--- src/rtl/key_event_pkg.sv ---
// Shared constants for the key event block: FSM state codes, default timing and a
// constant-evaluable ceil(log2) used to size counters.
package key_event_pkg;

    localparam logic [1:0] ST_IDLE  = 2'd0;
    localparam logic [1:0] ST_PRESS = 2'd1;
    localparam logic [1:0] ST_HOLD  = 2'd2;

    localparam int DEF_TICK_DIV  = 50000;
    localparam int DEF_LONG_MS   = 1000;
    localparam int DEF_REPEAT_MS = 200;

    // Bits needed to hold 0..value-1; never less than one bit.
    function automatic int clog2(input int value);
        int result;
        int rem;
        result = 0;
        rem    = value - 1;
        while (rem > 0) begin
            result = result + 1;
            rem    = rem >> 1;
        end
        return (result < 1) ? 1 : result;
    endfunction

endpackage

--- src/rtl/key_event_fsm.sv ---
// One key's classifier: turns a synchronised level into short / long / repeat pulses
// plus a long-hold level, timed by the shared millisecond tick.
module key_event_fsm
    import key_event_pkg::*;
#(
    parameter int LONG_MS   = DEF_LONG_MS,
    parameter int REPEAT_MS = DEF_REPEAT_MS
) (
    input  logic clk,
    input  logic rst_n,
    input  logic tick,
    input  logic level,
    output logic key_short,
    output logic key_long,
    output logic key_rep,
    output logic key_held
);

    localparam int CNT_MAX_MS = (LONG_MS > REPEAT_MS) ? LONG_MS : REPEAT_MS;
    localparam int CNT_W      = clog2(CNT_MAX_MS + 1);

    localparam logic [CNT_W-1:0] CNT_SAT   = '1;
    localparam logic [CNT_W-1:0] LONG_LAST = CNT_W'(LONG_MS - 1);
    localparam logic [CNT_W-1:0] REP_LAST  = CNT_W'(REPEAT_MS - 1);

    logic             lvl_q, lvl_d;
    logic [1:0]       state_q, state_d;
    logic [CNT_W-1:0] cnt_q, cnt_d;
    logic             short_q, short_d;
    logic             long_q, long_d;
    logic             rep_q, rep_d;
    logic             held_q, held_d;

    // The registered level is the edge-detect stage: IDLE is only ever entered with the
    // level low (or from reset), so seeing it high there is a rising edge.
    // An event fires on the tick that makes the counter reach its target.
    always_comb begin
        lvl_d   = level;
        state_d = state_q;
        cnt_d   = (tick && (cnt_q != CNT_SAT)) ? cnt_q + CNT_W'(1) : cnt_q;
        short_d = 1'b0;
        long_d  = 1'b0;
        rep_d   = 1'b0;
        case (state_q)
            ST_IDLE: begin
                cnt_d = '0;
                if (lvl_q) begin
                    state_d = ST_PRESS;
                end
            end
            ST_PRESS: begin
                if (!lvl_q) begin
                    short_d = 1'b1;
                    state_d = ST_IDLE;
                    cnt_d   = '0;
                end else if (tick && (cnt_q == LONG_LAST)) begin
                    long_d  = 1'b1;
                    state_d = ST_HOLD;
                    cnt_d   = '0;
                end
            end
            ST_HOLD: begin
                if (!lvl_q) begin
                    state_d = ST_IDLE;
                    cnt_d   = '0;
                end else if (tick && (cnt_q == REP_LAST)) begin
                    rep_d = 1'b1;
                    cnt_d = '0;
                end
            end
            default: begin
                state_d = ST_IDLE;
                cnt_d   = '0;
            end
        endcase
        held_d = (state_d == ST_HOLD);
    end

    always_ff @(posedge clk or negedge rst_n) begin
        if (!rst_n) begin
            lvl_q   <= 1'b0;
            state_q <= ST_IDLE;
            cnt_q   <= '0;
            short_q <= 1'b0;
            long_q  <= 1'b0;
            rep_q   <= 1'b0;
            held_q  <= 1'b0;
        end else begin
            lvl_q   <= lvl_d;
            state_q <= state_d;
            cnt_q   <= cnt_d;
            short_q <= short_d;
            long_q  <= long_d;
            rep_q   <= rep_d;
            held_q  <= held_d;
        end
    end

    assign key_short = short_q;
    assign key_long  = long_q;
    assign key_rep   = rep_q;
    assign key_held  = held_q;

endmodule

--- src/rtl/key_event.sv ---
// Key event top: shared millisecond prescaler, per-key 2-flop synchronisers and one
// classifier per key.
module key_event
    import key_event_pkg::*;
#(
    parameter int NUM_KEYS  = 2,
    parameter int TICK_DIV  = DEF_TICK_DIV,
    parameter int LONG_MS   = DEF_LONG_MS,
    parameter int REPEAT_MS = DEF_REPEAT_MS
) (
    input  logic                Sys_CLK,
    input  logic                Sys_RST_N,
    input  logic [NUM_KEYS-1:0] Key_In,
    output logic [NUM_KEYS-1:0] Key_Short,
    output logic [NUM_KEYS-1:0] Key_Long,
    output logic [NUM_KEYS-1:0] Key_Rep,
    output logic [NUM_KEYS-1:0] Key_Held
);

    localparam int                 PRESC_W   = clog2(TICK_DIV);
    localparam logic [PRESC_W-1:0] PRESC_MAX = PRESC_W'(TICK_DIV - 1);

    logic [PRESC_W-1:0]  presc_q, presc_d;
    logic                tick;
    logic [NUM_KEYS-1:0] sync1_q, sync1_d;
    logic [NUM_KEYS-1:0] sync2_q, sync2_d;

    always_comb begin
        tick    = (presc_q == PRESC_MAX);
        presc_d = tick ? '0 : presc_q + PRESC_W'(1);
        sync1_d = Key_In;
        sync2_d = sync1_q;
    end

    always_ff @(posedge Sys_CLK or negedge Sys_RST_N) begin
        if (!Sys_RST_N) begin
            presc_q <= '0;
            sync1_q <= '0;
            sync2_q <= '0;
        end else begin
            presc_q <= presc_d;
            sync1_q <= sync1_d;
            sync2_q <= sync2_d;
        end
    end

    for (genvar i = 0; i < NUM_KEYS; i++) begin : g_key
        key_event_fsm #(
            .LONG_MS   (LONG_MS),
            .REPEAT_MS (REPEAT_MS)
        ) u_fsm (
            .clk       (Sys_CLK),
            .rst_n     (Sys_RST_N),
            .tick      (tick),
            .level     (sync2_q[i]),
            .key_short (Key_Short[i]),
            .key_long  (Key_Long[i]),
            .key_rep   (Key_Rep[i]),
            .key_held  (Key_Held[i])
        );
    end

endmodule

--- config.mk ---
export PLATFORM = asap7
export DESIGN_NAME = key_event
export DESIGN_NICKNAME = d
export VERILOG_FILES = /design/src/rtl/key_event_pkg.sv /design/src/rtl/key_event_fsm.sv /design/src/rtl/key_event.sv
export SDC_FILE = /design/constraint.sdc
export NUM_CORES = 1
export LEC_CHECK = 0
export ABC_AREA = 1
export BUFFER_PORTS_ARGS = -buffer_cell BUFx2_ASAP7_75t_R
export CAP_MARGIN = 25
export CORE_UTILIZATION = 30
export CORNER = TC
export DETAILED_ROUTE_END_ITERATION = 7
export PLACE_DENSITY_LB_ADDON = 0.08
export SLEW_MARGIN = 10
export SYNTH_ARGS = -nofsm -noshare
export SYNTH_HDL_FRONTEND = slang
export SYNTH_HIERARCHICAL = 1
export SYNTH_MINIMUM_KEEP_SIZE = 0
export SYNTH_SLANG_ARGS = --single-unit
--- constraint.sdc ---
# times in ps, capacitances in fF
create_clock -name Sys_CLK -period 940 [get_ports Sys_CLK]
set_input_delay 141 -clock Sys_CLK [delete_from_list [all_inputs] [get_ports Sys_CLK]]
set_output_delay 141 -clock Sys_CLK [all_outputs]
set_load 0.5 [all_outputs]
==> impl_metrics.toml <==
[floorplan]
core-area_sq_um = 154.9
placementRows = 46
initial_core_util = 0.3047
die-area_sq_um = 211.5
ios = 12
die_h_um = 14.54
chipWidth_um = 14.54

[yosys]
yosysWarnings = 34
synth_cells = 341
synth-seq-cells = 52
ys_top_cells_by_area = "DFFASRHQNx1, NOR2x1, NAND2x1"
synth.most_common_cell = "NOR2x1"
synthArstFlopShare = 1.000
yosys.area.top_type = "DFFASRHQNx1"
syn_area_per_cell_sq_um = 0.1384
syn_area_sq_um = 47.21
seq_area_frac_synth = 0.4175
synth_commonest_cells = "NOR2x1, INVx1, DFFASRHQNx1"
synth_ff_type = "DFFASRHQNx1"
synth_cell_types = 24
synth_top_area_share = 0.4175

[route]
first_pass_iters = 2
drt_first_iter_violations = 30
wl_um = 730
vias = 2667
via_per_inst = 5.323
drc_errors = 0
wl_per_cell_um = 1.457
ant_nets = 0

[timing]
finalSetupViolCount = 0
worstMarginPinSlew_ps = 237.7
hold_violations = 0
rsz0062_at_grt = "false"
finalSetupTns_ps = 0
finalMaxSlewViolations = 0
finalCritPeriodShare = 0.3932
maxSlewHeadroom = 0.2573
clock.fmax_mhz = 2706
fin_crit_ps = 369.6
fin_worst_skew_ps = 4.723

[clocking]
clock-root-buffer = "BUFx4"
clk_latency_ps = 62
h-tree-depth = 2
clk_pin_slew_ps = 33
ctsHoldBuffers = 0
cts.path.max_buffers = 2
numCtsBuffers = 5
cts_tree = "done"
post_cts.repair.setup_buffers = 0
cts_sinks = 52
cts_repair_resize_count = 0

[power_and_ir_drop]
power_frac_clock = 0.466
power.total_mw = 0.08533
switching_share = 0.3395
powerDensity_nw_per_um2 = 1587
pwr-share-comb = 0.066
leakagePower_nw = 34.82
power_frac_seq = 0.468
p_switching_mw = 0.02897
p_int_mw = 0.05632
vdd_ir_drop_max_mv = 0.6599

[job]
maxCapViolations = 0

[placed_design]
gp_congestion = 0.5145
hpwl_um = 542.7
io_buffers = 11

[min_path]
hp-class = "flip-flop to flip-flop"

[setup_path]
required_ps = 985
cp-end-kind = "flip-flop"
start_kind = "flip-flop"
critPathKind = "flip-flop to flip-flop"
worst-path-max-fanout = 9
arrival_ps = 415

[grt]
use_m2 = 0.1106
use_m4 = 0.01822
grt_use_m3 = 0.08873
grt_usage = 0.04706
grt_overflow = 0
grt_pass1_wl_mm = 1.256
grt_pass1_vias = 2575
grt_start_max_net_pins = 53
top_usage_layer = "M2"

[run_status]
status = "finished clean"

[final_layout]
drive_gt1_frac = 0.2054
area_growth_pct = 13.90
n_antenna_cell = 0
num-nets-final = 412
[flip-flops by register name (all words and copies together) (netlist names)]
register and flops:
g_key.u_fsm/key_short 2, sync2_q 2, g_key.u_fsm/key_held 2, g_key.u_fsm/lvl_q 2, g_key.u_fsm/cnt_q 20, g_key.u_fsm/key_rep 2, g_key.u_fsm/state_q 2, sync1_q 2
g_key.u_fsm/key_long 2, presc_q 16
[kinds of logic after synthesis]
| kind of cell | Yosys count | share of synthesized area |
|---|---|---|
| simple gates | 171 | 0.3752 |
| flops | 52 | 0.4175 |
| other cells | 3 | 0.002779 |
| buf+inv | 62 | 0.05991 |
| compound gates | 39 | 0.09636 |
| xor+xnor | 14 | 0.04818 |
[placed cells by master, fill, tap and decap left out, types with 3 or more instances in the layout]
| cell type | n |
|---|---|
| AND2x2 | 15 |
| NAND3x1 | 10 |
| BUFx2 | 11 |
| INVx1 | 55 |
| NOR2x1 | 58 |
| XOR2x2 | 7 |
| BUFx4 | 5 |
| OAI21x1 | 9 |
| AND3x1 | 10 |
| AOI21x1 | 22 |
| AND2x4 | 3 |
| NAND2x1 | 43 |
| DFFASRHQNx1 | 52 |
| NOR2x2 | 19 |
| NOR3x1 | 7 |
| OA21x2 | 4 |
| TIEHIx1 | 52 |
| XNOR2x2 | 5 |
| NAND2x2 | 4 |
| INVx2 | 6 |
[layout make-up]
cell class	instances	area, sq um
Timing Repair Buffer	11	0.8019
Tap cell	92	2.683
Inverter	62	2.829
Clock inverter	2	0.2187
Clock buffer	6	0.7144
Multi-Input combinational cell	224	24.54
Sequential cell	52	19.71
Tie cell	52	2.274
Fill cell	748	101.2
[final timing paths]
check	slack (ps)	cells after the start	end	from
setup / recovery	570	12	g_key[1].u_fsm/cnt_q[5]$_DFF_PN0_	presc_q[6]$_DFF_PN0_
hold / removal	45	1	sync2_q[0]$_DFF_PN0_	sync1_q[0]$_DFF_PN0_
setup reg to reg	570	12	g_key[1].u_fsm/cnt_q[5]$_DFF_PN0_	presc_q[6]$_DFF_PN0_
hold reg to reg	45	1	sync2_q[0]$_DFF_PN0_	sync1_q[0]$_DFF_PN0_
max in group asynchronous	770	1	presc_q[4]$_DFF_PN0_	Sys_RST_N
min in group asynchronous	123	1	g_key[0].u_fsm/key_short$_DFF_PN0_	Sys_RST_N
[through the flow]
step	std cells	utilization	hold WS (ps)	setup slack, ps	cell area (sq um)
after CTS	501	0.3471	45.49	565.4	53.77
after global placement	493	0.3411	47.38	579.2	52.84
after floorplan	390	-	46.63	599.2	49.35
after global routing	501	0.3471	47.22	548.6	53.77
after detailed placement	493	0.3411	47.11	569.9	52.84
final	501	0.3471	45.10	570.4	53.77
[per-layer routing]
layer  part of all wire  up-vias  wire length, um
M7                    0        -                0
M6                    0        0                0
M5                0.018        0               13
M4                0.047       11               34
M3                 0.49       41              357
M2                 0.44     1509              324
M1                    -     1106                -
[power by group through the flow]
stage / Sequential, mW / Clock (mW) / Combinational (mW)
floorplan: 0.0413 / 0 / 0.00372
detailed placement: 0.0414 / 0 / 0.00567
CTS: 0.0399 / 0.0415 / 0.00568
global placement: 0.0414 / 0 / 0.00568
finish: 0.0399 / 0.0398 / 0.00561
global route: 0.0400 / 0.0432 / 0.00618
[worst max-delay path: stages (launching register included)]
cell,delay (ps)
DFFASRHQNx1,89
INVx3,16
NAND2x1,14
NOR2x1,18
NAND2x1,21
NOR2x2,30
NAND2x1,35
NOR2x1,21
NAND2x1,24
OAI21x1,13
NAND2x1,33
NAND2x1,22
NOR2x2,11
(Power assumes the default switching activity.)
